`src/rtl/mem_access_unit_pkg.sv`:
```
// Shared types for the load/store sequencer: access sizes, FSM states, alignment rule.
package mem_access_pkg;

   localparam int NUM_LANES = 4;
   localparam int VEC_W     = 8;

   typedef enum logic [1:0] {
      SZ_BYTE = 2'b00,
      SZ_HALF = 2'b01,
      SZ_WORD = 2'b10
   } size_t;

   typedef enum logic [2:0] {
      IDLE, LOAD, RMW_RD, STORE, RESP, ERR
   } state_t;

   function automatic logic is_misaligned(size_t sz, logic [1:0] lo);
      case (sz)
         SZ_HALF: return lo[0];
         SZ_WORD: return |lo;
         default: return 1'b0;
      endcase
   endfunction

endpackage

```
`src/rtl/mem_access_unit_if.sv`:
```
// Clock/reset bundle and word-RAM port used by the memory access unit.
interface ctrl_bus_if;
   logic clk;
   logic rst_n;
   modport central (input clk, input rst_n);
   modport drv     (output clk, output rst_n);
endinterface

interface mem_bus_if;
   logic [31:0] addr;
   logic [31:0] rdata;
   logic        enab;
   modport central (output addr, output enab, input rdata);
   modport ram     (input addr, input enab, output rdata);
endinterface

```
`src/rtl/mem_access_unit_byte_lane.sv`:
```
// Combinational lane logic: load extraction/extension and sub-word store merge.
module byte_lane
   import mem_access_pkg::*;
(
   input  logic [31:0] word,
   input  logic [31:0] wdata,
   input  logic [1:0]  offset,
   input  size_t       size,
   input  logic        uns,
   output logic [31:0] ext,
   output logic [31:0] merged
);

   logic [NUM_LANES-1:0][VEC_W-1:0] word_l, wdata_l, merged_l;
   logic [7:0]  b;
   logic [15:0] h;

   assign word_l  = word;
   assign wdata_l = wdata;
   assign merged  = merged_l;

   always_comb begin
      b   = '0;
      h   = '0;
      ext = word;
      case (size)
         SZ_BYTE: begin
            b   = word_l[offset];
            ext = {{24{b[7] & ~uns}}, b};
         end
         SZ_HALF: begin
            h   = offset[1] ? word[31:16] : word[15:0];
            ext = {{16{h[15] & ~uns}}, h};
         end
         default: ext = word;
      endcase
   end

   // Each lane takes store data only when the access covers it.
   for (genvar i = 0; i < NUM_LANES; i++) begin : g_lane
      localparam logic [1:0] LI = 2'(i);
      logic             sel;
      logic [VEC_W-1:0] src;
      assign sel = (size == SZ_WORD) ||
                   ((size == SZ_HALF) && (offset[1] == LI[1])) ||
                   ((size == SZ_BYTE) && (offset == LI));
      assign src = (size == SZ_BYTE) ? wdata_l[0] :
                   (size == SZ_HALF) ? wdata_l[{1'b0, LI[0]}] : wdata_l[i];
      assign merged_l[i] = sel ? src : word_l[i];
   end

endmodule

```
`src/rtl/mem_access_unit.sv`:
```
// Load/store sequencer in front of a word-only RAM; sub-word stores use read-modify-write.
module mem_access_unit
   import mem_access_pkg::*;
#(
   parameter int MEM_WORDS = 64
) (
   ctrl_bus_if.central ctrl_bus,
   input  logic        req_valid,
   output logic        req_ready,
   input  logic        req_we,
   input  logic [1:0]  req_size,
   input  logic        req_unsigned,
   input  logic [31:0] req_addr,
   input  logic [31:0] req_wdata,
   output logic        resp_valid,
   output logic        resp_err,
   output logic [31:0] resp_rdata,
   mem_bus_if.central  mem_bus,
   output logic [31:0] write_data
);

   logic clk, rst_n;
   assign clk   = ctrl_bus.clk;
   assign rst_n = ctrl_bus.rst_n;

   state_t      state, state_nx;
   size_t       size_q;
   logic        uns_q;
   logic [31:0] addr_q, wdata_q, merge_q;
   logic [31:0] ext_w, merge_w;
   logic        req_bad;

   assign req_bad = (req_size == 2'b11) ||
                    is_misaligned(size_t'(req_size), req_addr[1:0]) ||
                    (req_addr >= 32'(MEM_WORDS * 4));

   always_ff @(posedge clk) begin
      if (!rst_n) state <= IDLE;
      else        state <= state_nx;
   end

   always_comb begin
      state_nx   = state;
      req_ready  = 1'b0;
      resp_valid = 1'b0;
      resp_err   = 1'b0;
      case (state)
         IDLE: begin
            req_ready = 1'b1;
            if (req_valid) begin
               if (req_bad)                state_nx = ERR;
               else if (!req_we)           state_nx = LOAD;
               else if (req_size == SZ_WORD) state_nx = STORE;
               else                        state_nx = RMW_RD;
            end
         end
         LOAD:   state_nx = RESP;
         RMW_RD: state_nx = STORE;
         STORE:  state_nx = RESP;
         RESP: begin
            resp_valid = 1'b1;
            state_nx   = IDLE;
         end
         ERR: begin
            resp_valid = 1'b1;
            resp_err   = 1'b1;
            state_nx   = IDLE;
         end
         default: state_nx = IDLE;
      endcase
   end

   always_ff @(posedge clk) begin
      if (!rst_n) begin
         size_q     <= SZ_BYTE;
         uns_q      <= 1'b0;
         addr_q     <= '0;
         wdata_q    <= '0;
         merge_q    <= '0;
         resp_rdata <= '0;
      end else begin
         case (state)
            IDLE: if (req_valid) begin
               size_q  <= size_t'(req_size);
               uns_q   <= req_unsigned;
               addr_q  <= req_addr;
               wdata_q <= req_wdata;
               if (req_we && (req_size == SZ_WORD)) merge_q <= req_wdata;
            end
            LOAD:    resp_rdata <= ext_w;
            RMW_RD:  merge_q    <= merge_w;
            default: ;
         endcase
      end
   end

   byte_lane u_lane (
      .word   (mem_bus.rdata),
      .wdata  (wdata_q),
      .offset (addr_q[1:0]),
      .size   (size_q),
      .uns    (uns_q),
      .ext    (ext_w),
      .merged (merge_w)
   );

   // Gating with rst_n keeps a reset edge from committing a half-done store.
   assign mem_bus.addr = {addr_q[31:2], 2'b00};
   assign mem_bus.enab = (state == STORE) & rst_n;
   assign write_data   = merge_q;

endmodule

```
`src/flat_wrapper.sv`:
```
// flat-port wrapper written by rule: the top's interface ports become plain ports
module mem_access_unit_flat import mem_access_pkg::*;
#(
   parameter int MEM_WORDS = 64
)
  (req_valid, req_ready, req_we, req_size, req_unsigned, req_addr, req_wdata, resp_valid, resp_err, resp_rdata, write_data, ctrl_bus_clk, ctrl_bus_rst_n, mem_bus_addr, mem_bus_enab, mem_bus_rdata);
  ctrl_bus_if ctrl_bus_i ();
  mem_bus_if mem_bus_i ();
  input  logic req_valid;
  output logic req_ready;
  input  logic req_we;
  input  logic [1:0] req_size;
  input  logic req_unsigned;
  input  logic [31:0] req_addr;
  input  logic [31:0] req_wdata;
  output logic resp_valid;
  output logic resp_err;
  output logic [31:0] resp_rdata;
  output logic [31:0] write_data;
  input wire logic [$bits(ctrl_bus_i.clk)-1:0] ctrl_bus_clk;
  input wire logic [$bits(ctrl_bus_i.rst_n)-1:0] ctrl_bus_rst_n;
  output wire logic [$bits(mem_bus_i.addr)-1:0] mem_bus_addr;
  output wire logic [$bits(mem_bus_i.enab)-1:0] mem_bus_enab;
  input wire logic [$bits(mem_bus_i.rdata)-1:0] mem_bus_rdata;
  assign ctrl_bus_i.clk = ctrl_bus_clk;
  assign ctrl_bus_i.rst_n = ctrl_bus_rst_n;
  assign mem_bus_addr = mem_bus_i.addr;
  assign mem_bus_enab = mem_bus_i.enab;
  assign mem_bus_i.rdata = mem_bus_rdata;
  mem_access_unit #(.MEM_WORDS(MEM_WORDS)) u_core (.ctrl_bus(ctrl_bus_i), .req_valid(req_valid), .req_ready(req_ready), .req_we(req_we), .req_size(req_size), .req_unsigned(req_unsigned), .req_addr(req_addr), .req_wdata(req_wdata), .resp_valid(resp_valid), .resp_err(resp_err), .resp_rdata(resp_rdata), .mem_bus(mem_bus_i), .write_data(write_data));
endmodule
```
`config.mk`:
```
export PLATFORM = ihp-sg13g2
export DESIGN_NAME = mem_access_unit_flat
export DESIGN_NICKNAME = d
export VERILOG_FILES = /design/src/rtl/mem_access_unit_pkg.sv /design/src/rtl/mem_access_unit_if.sv /design/src/rtl/mem_access_unit_byte_lane.sv /design/src/rtl/mem_access_unit.sv /design/src/flat_wrapper.sv
export SDC_FILE = /design/constraint.sdc
export NUM_CORES = 1
export LEC_CHECK = 0
export BUFFER_PORTS_ARGS = -buffer_cell sg13g2_buf_2
export CORE_AREA = 18 18 236 131
export CTS_BUF_LIST = sg13g2_buf_16
export CTS_CLUSTER_SIZE = 5
export DETAILED_ROUTE_END_ITERATION = 7
export DIE_AREA = 0 0 254 149
export PLACE_DENSITY_LB_ADDON = 0.12
export SETUP_SLACK_MARGIN = 0.3
export SYNTH_ARGS = -nofsm -noshare
export SYNTH_HDL_FRONTEND = slang
export SYNTH_SLANG_ARGS = --single-unit
```
`constraint.sdc`:
```
create_clock -name ctrl_bus_clk -period 3.28 [get_ports ctrl_bus_clk]
set_clock_uncertainty 0.15 [all_clocks]
set_input_delay 0.164 -clock ctrl_bus_clk [delete_from_list [all_inputs] [get_ports ctrl_bus_clk]]
set_output_delay 0.164 -clock ctrl_bus_clk [all_outputs]
set_load 0.01 [all_outputs]
```
==> results of run 1 <==
-- path summary, 6_finish.rpt --
| path | cells past startpoint | to | start |
|---|---|---|---|
| worst max-delay path | 7 | u_core.write_data[8] | u_core.size_q[0] |
| worst min register to register | 2 | u_core.write_data[9] | u_core.write_data[9] |
| worst max register to register | 7 | u_core.write_data[8] | u_core.size_q[0] |
| worst min-delay path | 3 | u_core.write_data[5] | req_wdata[5] |
-- layer usage --
layer / vias up / share of wire, % / GRT usage (%)
Metal5: - / 0.48 / 0
Metal3: 322 / 44 / 20.70
Metal1: 3579 / - / -
Metal2: 3335 / 50 / 32.57
Metal4: 18 / 5.1 / 0.1671
-- final cells by class --
class / instances / area [sq um] / share of cell area, %
Clock buffer: 49 / 2223 / 11.39
Clock inverter: 6 / 32.66 / 0.1673
Inverter: 23 / 125.2 / 0.6414
Multi-Input combinational cell: 508 / 5978 / 30.63
Sequential cell: 134 / 6565 / 33.63
Tie cell: 136 / 987.0 / 5.057
Timing Repair Buffer: 352 / 3607 / 18.48
-- logic make-up (layout without fill, tap and decap cells) --
logic type | count (synthesis) | after routing
buffers and inverters | 123 | 430
other | 2 | 136
AO/OA/AOI/OAI | 192 | 192
AND/OR/NAND/NOR | 231 | 231
flip-flops | 134 | 134
multiplexers | 85 | 85
-- sequential cells by signal, summed over array words and instances (netlist names) --
| name | count |
|---|---|
| u_core.write_data | 32 |
| u_core.size_q | 2 |
| u_core.wdata_q | 32 |
| u_core.resp_rdata | 32 |
| u_core.uns_q | 1 |
| u_core.state | 3 |
| u_core.addr_q | 32 |
-- report_power, final --
group | switching [mW] | internal, mW | total [mW]
sequential | 0.0448 | 2.33 | 2.38
combinational | 0.271 | 0.272 | 0.543
clock | 0.744 | 2.17 | 2.91
total | 1.06 | 4.77 | 5.83
-- timing repair --
item / in CTS / in global routing
hold buffers: 75 / 1
hold endpoints to repair: 92 / 1
endpoints found under the setup margin: 0 / 0
setup buffers: 0 / 0
-- worst max-delay path, cell delays in order, from the launching register on --
cell and delay, ns:
dfrbpq_1 0.23, buf_1 0.19, buf_1 0.17, nor2b_1 0.14
a21o_1 0.26, mux2_1 0.22, a221oi_1 0.11, dlygate4sd3_1 0.39
-- layout by cell type (no fill, tap or decap), types with 3 or more instances in the layout --
cell type,synthesis,layout
o21ai_1,66,66
and2_1,73,73
dfrbpq_1,134,134
inv_1,23,29
a221oi_1,39,39
nor2b_1,13,13
tiehi,1,134
nor4_1,23,23
nor2_1,19,19
nor3_1,19,19
nand3b_1,10,10
nand2b_1,4,4
buf_1,53,76
or2_1,3,3
nor4_2,8,8
a22oi_1,16,16
buf_2,20,200
or4_1,8,8
dlygate4sd3_1,0,76
nor2_2,6,6
or3_1,10,10
a21oi_1,42,42
a21oi_2,4,4
nand2_1,28,28
a21o_1,25,25
buf_16,3,49
mux2_1,83,83
==> key figures, run 1 <==
STA
  • Fmax: 0.5021 GHz
  • Minimum clock period: between 1.5 and 2 ns
  • Final hold vios: 0
  • Period utilization: approximately three fifths
  • RSZ-0062 raised after global routing: no
  • Setup TNS Final: 0 ns
  • Slew Limit Fails: 0
  • Max-fanout violation count: 1
  • Fin worst setup slack: about 1.3 ns
  • Hold Slack: ~0.02 ns
  • Worst slew pin tran: 0.4065 ns
  • Relative slew slack: between 80 and 90%
  • Setup violators final: 0

Route
  • Detailed-route via count: about 7300
  • 1st-pass router iterations: 5
  • Vias per std cell: 6.005
  • Routed length on Metal2: 18.95 mm
  • Metal4 routed WL: roughly 1.9 mm
  • Drt drc: 0
  • Initial drt markers: approximately 650
  • DR WL/cell: around 31 microns
  • Final wirelength: between 30 and 40 mm
  • Metal3 WL post-DR: 16.56 mm
  • DRT antenna net count: 0

GRT
  • Total grt overflow: 0
  • All-layer global routing usage: 12.97%
  • Largest net degree at the start of global routing: 17
  • Vias in the first global route: ~7400
  • First-pass GRT wire length: about 55 mm
  • Initial antenna violation count: 0

Logic synthesis
  • Ranking of synthesized cells by area: dfrbpq_1 (48%), mux2_1 (11%), and2_1 (4.8%)
  • #FFs+latches synth: 134
  • Post-synthesis compound-gate area fraction: roughly 15%
  • Cells after synthesis: 767
  • Synthesized area: between 10000 and 15000 sq um
  • Mean Syn Cell Area: ~18 sq um
  • Largest family of logic cells by synthesized area: simple AND/OR/NAND/NOR gates
  • Register area share after synthesis: 47.52%
  • Ys Warns: 1
  • Top-area cell type share of the netlist area: ~48%
  • Post-synth cell types: 36
  • XOR/XNOR Fraction of Synth Area: 0%
  • Post-synthesis simple-gate area fraction: 16.65%
  • Dominant synthesized flop cell: dfrbpq_1
  • Most frequent cell after synthesis: dfrbpq_1
  • Mux cell area share after synthesis: approximately 11%
  • Cell taking the most area after synthesis: dfrbpq_1
  • Post-synth top cells: dfrbpq_1 (134), mux2_1 (83), and2_1 (73)

Finish
  • Layout Nets: 1307
  • Post-layout util: between 80% and 90%
  • Finished Layout Cells: 1208
  • Design area: 19520 sq um
  • Filler instances: a little under 900
  • # diodes: 0
  • Synth-to-Final Area Change: 41.28%
  • Fraction of layout cells with a size suffix above 1: 22.35%

Floorplan
  • Starting Density: 57.96%
  • I/O pins: between 200 and 250
  • Die Y-Extent: roughly 150 microns
  • Die area: 37850 sq um
  • FP Rows: 29
  • Core ar.: approximately 24000 sq um
  • DIE WIDTH: 254 microns
  • Well Taps: 0

Worst setup path
  • WP data arrival: between 2 and 2.5 ns
  • CP Launch Type: flip-flop
  • Critical path class: reg -> reg
  • FF-to-FF setup slack: 1.29 ns
  • Crit. End Element: flip-flop
  • Crit path max fanout: 8
  • Crit path required time: 3.30 ns

Place
  • Pre-CTS worst setup slack: 1.461 ns
  • IO buf count: 200
  • Final GP Congestion: 0.5186
  • Placed instance area: around 16000 sq um
  • Final HPWL DP: about 27 mm
  • # placed instances: 1077

Clocking
  • Clk sinks: 134
  • Clk slew on worst S/H paths: 0.02 ns
  • CTS tree: done
  • Num CTS Buffers: between 40 and 50
  • Post-CTS Resized: 0
  • Htree depth: 5
  • CTS root buffer: buf_16
  • Clock Tree Buf Depth: 3
  • Clock Latency Late Sink: 0.28 ns

Worst hold path
  • Hold Crit Class: in -> reg

Job
  • Max Cap Viol: 0

Pwr
  • PwrDens: 298.8 nW/um^2
  • Max rail drop VDD: 7.400 mV
  • Pleak: ~450 nW
  • Total power: roughly 6 mW

Status
  • Failing checks: max-fanout violations
  • Run status: finished, violations left
(Power assumes the default switching activity.)
==> run 2, diff against run 1 <==
- ABC_AREA: default -> 1
- CORE_AREA: 18 18 236 131 -> 18 18 255 140
- DIE_AREA: 0 0 254 149 -> 0 0 273 158
- clock period: 3.28 -> 1.65 ns (I/O delays scaled with it)
==> run 2 against run 1 <==
  * The run still ends with max-fanout violations unresolved
  * Final cell count grew 27%
  * Register-to-register slack got worse by 0.98 ns
  * Clock power grew 99%
  * Power up 120%
  * Area after synthesis up 0.24%
  * Worst setup slack worse by 0.98 ns
==> key figures, run 2 <==
Status
  • Run status: finished, violations left
  • Failing checks: max-fanout violations

Clocking
  • Clock Latency Late Sink: between 0.2 and 0.3 ns
  • Clk sinks: roughly 130
  • CTS root buffer: buf_16
  • Clk slew on worst S/H paths: about 0.020 ns
  • CTS tree: done
  • Clock Tree Buf Depth: 3
  • Num CTS Buffers: just under 50
  • Htree depth: 5

Logic synthesis
  • Register area share after synthesis: 47.41%
  • Ys Warns: 1
  • Most frequent cell after synthesis: o21ai_1
  • Synthesized area: 13850 sq um
  • Mean Syn Cell Area: between 10 and 15 sq um
  • Post-synth top cells: o21ai_1 (175), a21oi_1 (161), dfrbpq_1 (134), inv_1 (134), nand2_1 (92)
  • Post-synth cell types: 26
  • Top-area cell type share of the netlist area: approximately 47%
  • Ranking of synthesized cells by area: dfrbpq_1 (47%), o21ai_1 (11%), a21oi_1 (11%)
  • #FFs+latches synth: 134
  • Cells after synthesis: approximately 1000
  • Cell taking the most area after synthesis: dfrbpq_1
  • Dominant synthesized flop cell: dfrbpq_1

Finish
  • Synth-to-Final Area Change: 53.30%
  • Fraction of layout cells with a size suffix above 1: 23.98%
  • Post-layout util: 74.16%
  • Design area: approximately 21000 sq um
  • Leading cell type in the layout, fill and taps excluded: buf_2
  • Filler instances: 1294
  • # diodes: 0
  • Leading cell types in the layout, fill and taps excluded: buf_2 (229), o21ai_1 (175), a21oi_1 (155)
  • Layout Nets: between 1500 and 2000

GRT
  • Total grt overflow: 0
  • All-layer global routing usage: between 10% and 20%
  • Vias in the first global route: around 8700
  • Largest net degree at the start of global routing: 17
  • Initial antenna violation count: 0
  • First-pass GRT wire length: roughly 60 mm

STA
  • Relative slew slack: about 90%
  • Period utilization: 81.40%
  • Fmax: between 0.7 and 0.8 GHz
  • Max-fanout violation count: 1
  • Worst slew pin tran: about 0.26 ns
  • Final hold vios: 0
  • Setup violators final: 0
  • Minimum clock period: 1.343 ns
  • RSZ-0062 raised after global routing: yes
  • Setup TNS Final: 0 ns
  • Slew Limit Fails: 0

Place
  • Final GP Congestion: ~0.56
  • Placed instance area: 16430 sq um
  • Final HPWL DP: approximately 30 mm
  • IO buf count: 200

Worst setup path
  • FF-to-FF setup slack: around 0.3 ns
  • Crit path max fanout: 7
  • WP data arrival: between 1 and 1.5 ns
  • Crit path required time: between 1.5 and 2 ns
  • CP Launch Type: flip-flop
  • Critical path class: reg -> reg
  • Crit. End Element: flip-flop

Floorplan
  • Well Taps: 0
  • Starting Density: approximately 48%
  • Die Y-Extent: about 160 microns
  • Core ar.: approximately 29000 sq um
  • I/O pins: between 200 and 250
  • Die area: about 43000 sq um
  • FP Rows: 32
  • DIE WIDTH: about 270 microns

Route
  • DR WL/cell: around 27 microns
  • 1st-pass router iterations: 5
  • DRT antenna net count: 0
  • Initial drt markers: just under 500
  • Final wirelength: 40.86 mm
  • Vias per std cell: between 5 and 6
  • Drt drc: 0
  • Detailed-route via count: 8507

Job
  • Max Cap Viol: 0

Pwr
  • PwrDens: roughly 600 nW/um^2
  • Pleak: around 650 nW
  • Max rail drop VDD: approximately 11 mV

Worst hold path
  • Hold Crit Class: in -> reg
-- run 2: cell types whose count changed after synthesis, sizes merged, moves of 73 or more --
cell	delta
and2	-73
nand2	+73
a21oi	+116
o21ai	+109
mux2	-83
inv	+118
-- run 2: worst paths after layout --
path / from / endpoint / depth (start not counted)
max: u_core.state[2] / u_core.write_data[19] / 9
min: mem_bus_rdata[28] / u_core.resp_rdata[4] / 5
max reg2reg: u_core.state[2] / u_core.write_data[19] / 9
min reg2reg: u_core.wdata_q[11] / u_core.wdata_q[11] / 2
-- run 2: area by class of cell --
cell class / instances / area, sq um / share of cell area [%]
inverters: 141 / 794.7 / 3.744
repair buffers: 447 / 5028 / 23.68
clock inverters: 6 / 32.66 / 0.1538
clock buffers: 49 / 2223 / 10.47
tie cells: 136 / 987.0 / 4.650
flip-flops and latches: 134 / 6575 / 30.97
multi-input cells: 626 / 5588 / 26.32
-- run 2: report_power, final --
| part | internal [mW] | switching, mW |
|---|---|---|
| registers | 4.89 | 0.138 |
| clock network | 4.31 | 1.48 |
| logic | 0.852 | 1.13 |
-- run 2: worst max-delay path, stage by stage, from the launching register on --
cell and delay (ns):
dfrbpq_2 0.18, nor2_2 0.10, nand2_2 0.09, nor2_2 0.11
nand2_2 0.10, buf_8 0.10, buf_16 0.08, buf_8 0.07
o21ai_1 0.13, a21oi_1 0.10
-- run 2: per-layer routing --
layer | vias up | part of all wire, % | track usage (%) | routed length [microns]
Metal4 | 16 | 4.3 | 0.2885 | 1737
Metal2 | 3842 | 48 | 27.42 | 19750
Metal1 | 4325 | - | - | -
Metal5 | - | 0.85 | 0.1929 | 347
Metal3 | 324 | 47 | 21.32 | 19020
-- run 2: stage by stage --
| stage | cells | setup WS (ns) | total power [mW] | hold WS (ns) |
|---|---|---|---|---|
| floorplan | 1143 | 0.4935 | 6.018 | 0.03148 |
| global placement | 1344 | 0.2169 | 6.566 | 0.09738 |
| detailed placement | 1344 | 0.1952 | 6.577 | 0.1063 |
| CTS | 1507 | 0.2735 | 12.57 | 0.001967 |
| global route | 1539 | 0.2238 | 13.19 | 0.02179 |
| finish | 1539 | 0.3069 | 12.79 | 0.03302 |
-- run 2: timing repair --
| item | CTS | global route |
|---|---|---|
| setup buffers | 9 | 32 |
| hold buffers | 99 | 0 |
| pin swaps | 4 | 28 |
| gates cloned | 0 | 0 |
| endpoints found under the hold margin | 117 | 0 |
| resized for setup | 21 | 99 |
| endpoints found under the setup margin | 87 | 111 |
-- run 2: cells by family (layout without fill, tap and decap cells) --
logic type	Yosys count	in the layout	synth area share (%)
AOI/OAI and AO/OA	339	339	22.29
and+or+nand+nor	287	287	17.18
buffers and inverters	247	643	13.02
DFF	134	134	47.41
other	2	136	0.1048
==> run 3, diff against run 2 <==
- CORE_AREA: 18 18 255 140 -> 18 18 244 135
- DIE_AREA: 0 0 273 158 -> 0 0 262 153
- clock period: 1.65 -> 1.3 ns (I/O delays scaled with it)
==> run 3 against run 2 <==
  * Critical path depth rose by 1
  * The run ends with max-fanout violations, negative setup slack unresolved
  * Hold slack barely moved
  * Non-clock buffer count rose by 51
  * First-iteration DRC count rose by 110%
  * Critical endpoint is now u_core.resp_rdata[20]
  * Register-to-register slack got worse by 0.38 ns
==> key figures, run 3 (synthesis results as in run 2) <==
Clocking
  • Clock Tree Buf Depth: 3
  • Num CTS Buffers: 49
  • Htree depth: 5
  • CTS tree: done
  • Clk sinks: approximately 130
  • Clock Latency Late Sink: just under 0.3 ns
  • CTS root buffer: buf_16
  • Clk slew on worst S/H paths: about 0.020 ns

Finish
  • Leading cell type in the layout, fill and taps excluded: buf_2
  • Synth-to-Final Area Change: 62.87%
  • Leading cell types in the layout, fill and taps excluded: buf_2 (240), o21ai_1 (175), a21oi_1 (153)
  • Layout Nets: 1689
  • Fraction of layout cells with a size suffix above 1: about 28%
  • # diodes: 0
  • Finished Layout Cells: 1592

STA
  • Setup violators final: 46
  • RSZ-0062 raised after global routing: yes
  • Max-fanout violation count: 1
  • Period utilization: 105.8%
  • Fin worst setup slack: -0.07572 ns
  • Relative slew slack: approximately nine tenths
  • Minimum clock period: about 1.4 ns
  • Worst slew pin tran: around 0.28 ns
  • Slew Limit Fails: 0
  • Fmax: a little over 0.7 GHz
  • Hold Slack: around 0.033 ns
  • Final hold vios: 0

Status
  • Run status: finished, violations left
  • Failing checks: max-fanout violations, negative setup slack

Worst setup path
  • Reg-to-reg endpoint: u_core.resp_rdata[20]
  • WP data arrival: 1.38 ns
  • Reg-to-Reg Start: u_core.addr_q[1]
  • Crit path max fanout: 8
  • Crit. End Element: flip-flop
  • FF-to-FF setup slack: -0.08 ns
  • CP Launch Type: flip-flop
  • Critical path class: reg -> reg
  • Crit path required time: around 1.3 ns
  • R2R depth: 10

Floorplan
  • DIE WIDTH: around 260 microns
  • Die Y-Extent: around 150 microns
  • Die area: ~40000 sq um
  • Starting Density: roughly 54%
  • Core ar.: between 20000 and 30000 sq um
  • Well Taps: 0
  • FP Rows: 30
  • I/O pins: just over 200

Route
  • DRT antenna net count: 0
  • Initial drt markers: 1036
  • DR WL/cell: 30.63 microns
  • Detailed-route via count: approximately 9700
  • Drt drc: 0
  • Vias per std cell: just over 6
  • Final wirelength: a little under 50 mm
  • 1st-pass router iterations: 5

Pwr
  • Pleak: ~460 nW
  • PwrDens: between 700 and 800 nW/um^2
  • Total power: 16.86 mW
  • Max rail drop VDD: ~11 mV

GRT
  • First-pass GRT wire length: 64.30 mm
  • All-layer global routing usage: 13.86%
  • Largest net degree at the start of global routing: 17
  • Total grt overflow: 0
  • Vias in the first global route: approximately 9000
  • Initial antenna violation count: 0

Worst hold path
  • Hold endpoint: u_core.wdata_q[15]
  • Hold Crit Class: in -> reg
  • Hold Path Origin: ctrl_bus_rst_n
  • Hold depth: 4

Place
  • # placed instances: 1363
  • Final HPWL DP: just over 30 mm
  • IO buf count: 200
  • Final GP Congestion: 0.5718

Job
  • Max Cap Viol: 0
==> run 3: critical path, cell delays in order (launching register included) <==
cell	delay, ns
dfrbpq_2	0.23
buf_2	0.10
nor2_2	0.09
nand2_2	0.08
nand2_2	0.05
nor2_2	0.05
nor3_2	0.13
buf_8	0.13
buf_16	0.08
nor3_2	0.05
nor2b_1	0.09
==> run 3: repair_timing <==
| action | in CTS | in global routing |
|---|---|---|
| endpoints found under the setup margin | 134 | 138 |
| gates resized for setup | 75 | 94 |
| pin swaps | 32 | 60 |
| hold endpoints to repair | 122 | 0 |
| setup buffers | 34 | 35 |
| hold buffers | 103 | 0 |
==> run 3: through the flow <==
step / setup TNS, ns / util (%) / worst slack [ns] / area (sq um)
after floorplan: 0 / - / 0.1465 / 15140
after global placement: -0.01977 / 66.50 / -0.01977 / 17010
after detailed placement: -0.2696 / 66.50 / -0.03576 / 17010
after CTS: 0 / 84.44 / 0.003716 / 21600
after global routing: -5.295 / 88.16 / -0.1561 / 22550
final: -1.380 / 88.16 / -0.07572 / 22550
==> run 3: report_power, final <==
part	switching, mW	internal, mW	total [mW]
clock	1.97	5.47	7.44
combinational	1.69	1.33	3.01
sequential	0.196	6.21	6.40
==> run 3: cell type report <==
cell class	count	area [sq um]
flip-flops and latches	134	6577
repair buffers	498	6075
multi-input cells	626	5817
fillers	728	3030
clock buffers	49	2223
tie cells	136	987.0
inverters	141	831.0
clock inverters	8	43.55
==> run 3: how the worst max path moves through the flow <==
stage / start / to / slack [ns] / cells after the start
CTS: u_core.state[0] / u_core.write_data[12] / 0.004 / 8
detailed placement: u_core.addr_q[1] / u_core.write_data[24] / -0.04 / 6
global route: u_core.state[0] / u_core.write_data[2] / -0.16 / 10
finish: u_core.addr_q[1] / u_core.resp_rdata[20] / -0.08 / 10
floorplan: u_core.state[1] / u_core.write_data[0] / 0.15 / 11
global placement: u_core.state[0] / u_core.size_q[0] / -0.02 / 8
==> run 3: metal layers <==
metal,wire length (microns),track usage (%),up-vias,share of wire [%]
Metal1,-,-,4425,-
Metal2,22540,32.00,4531,46
Metal3,21630,23.35,695,44
Metal4,4097,0.4900,39,8.4
Metal5,485,0.5135,-,0.99
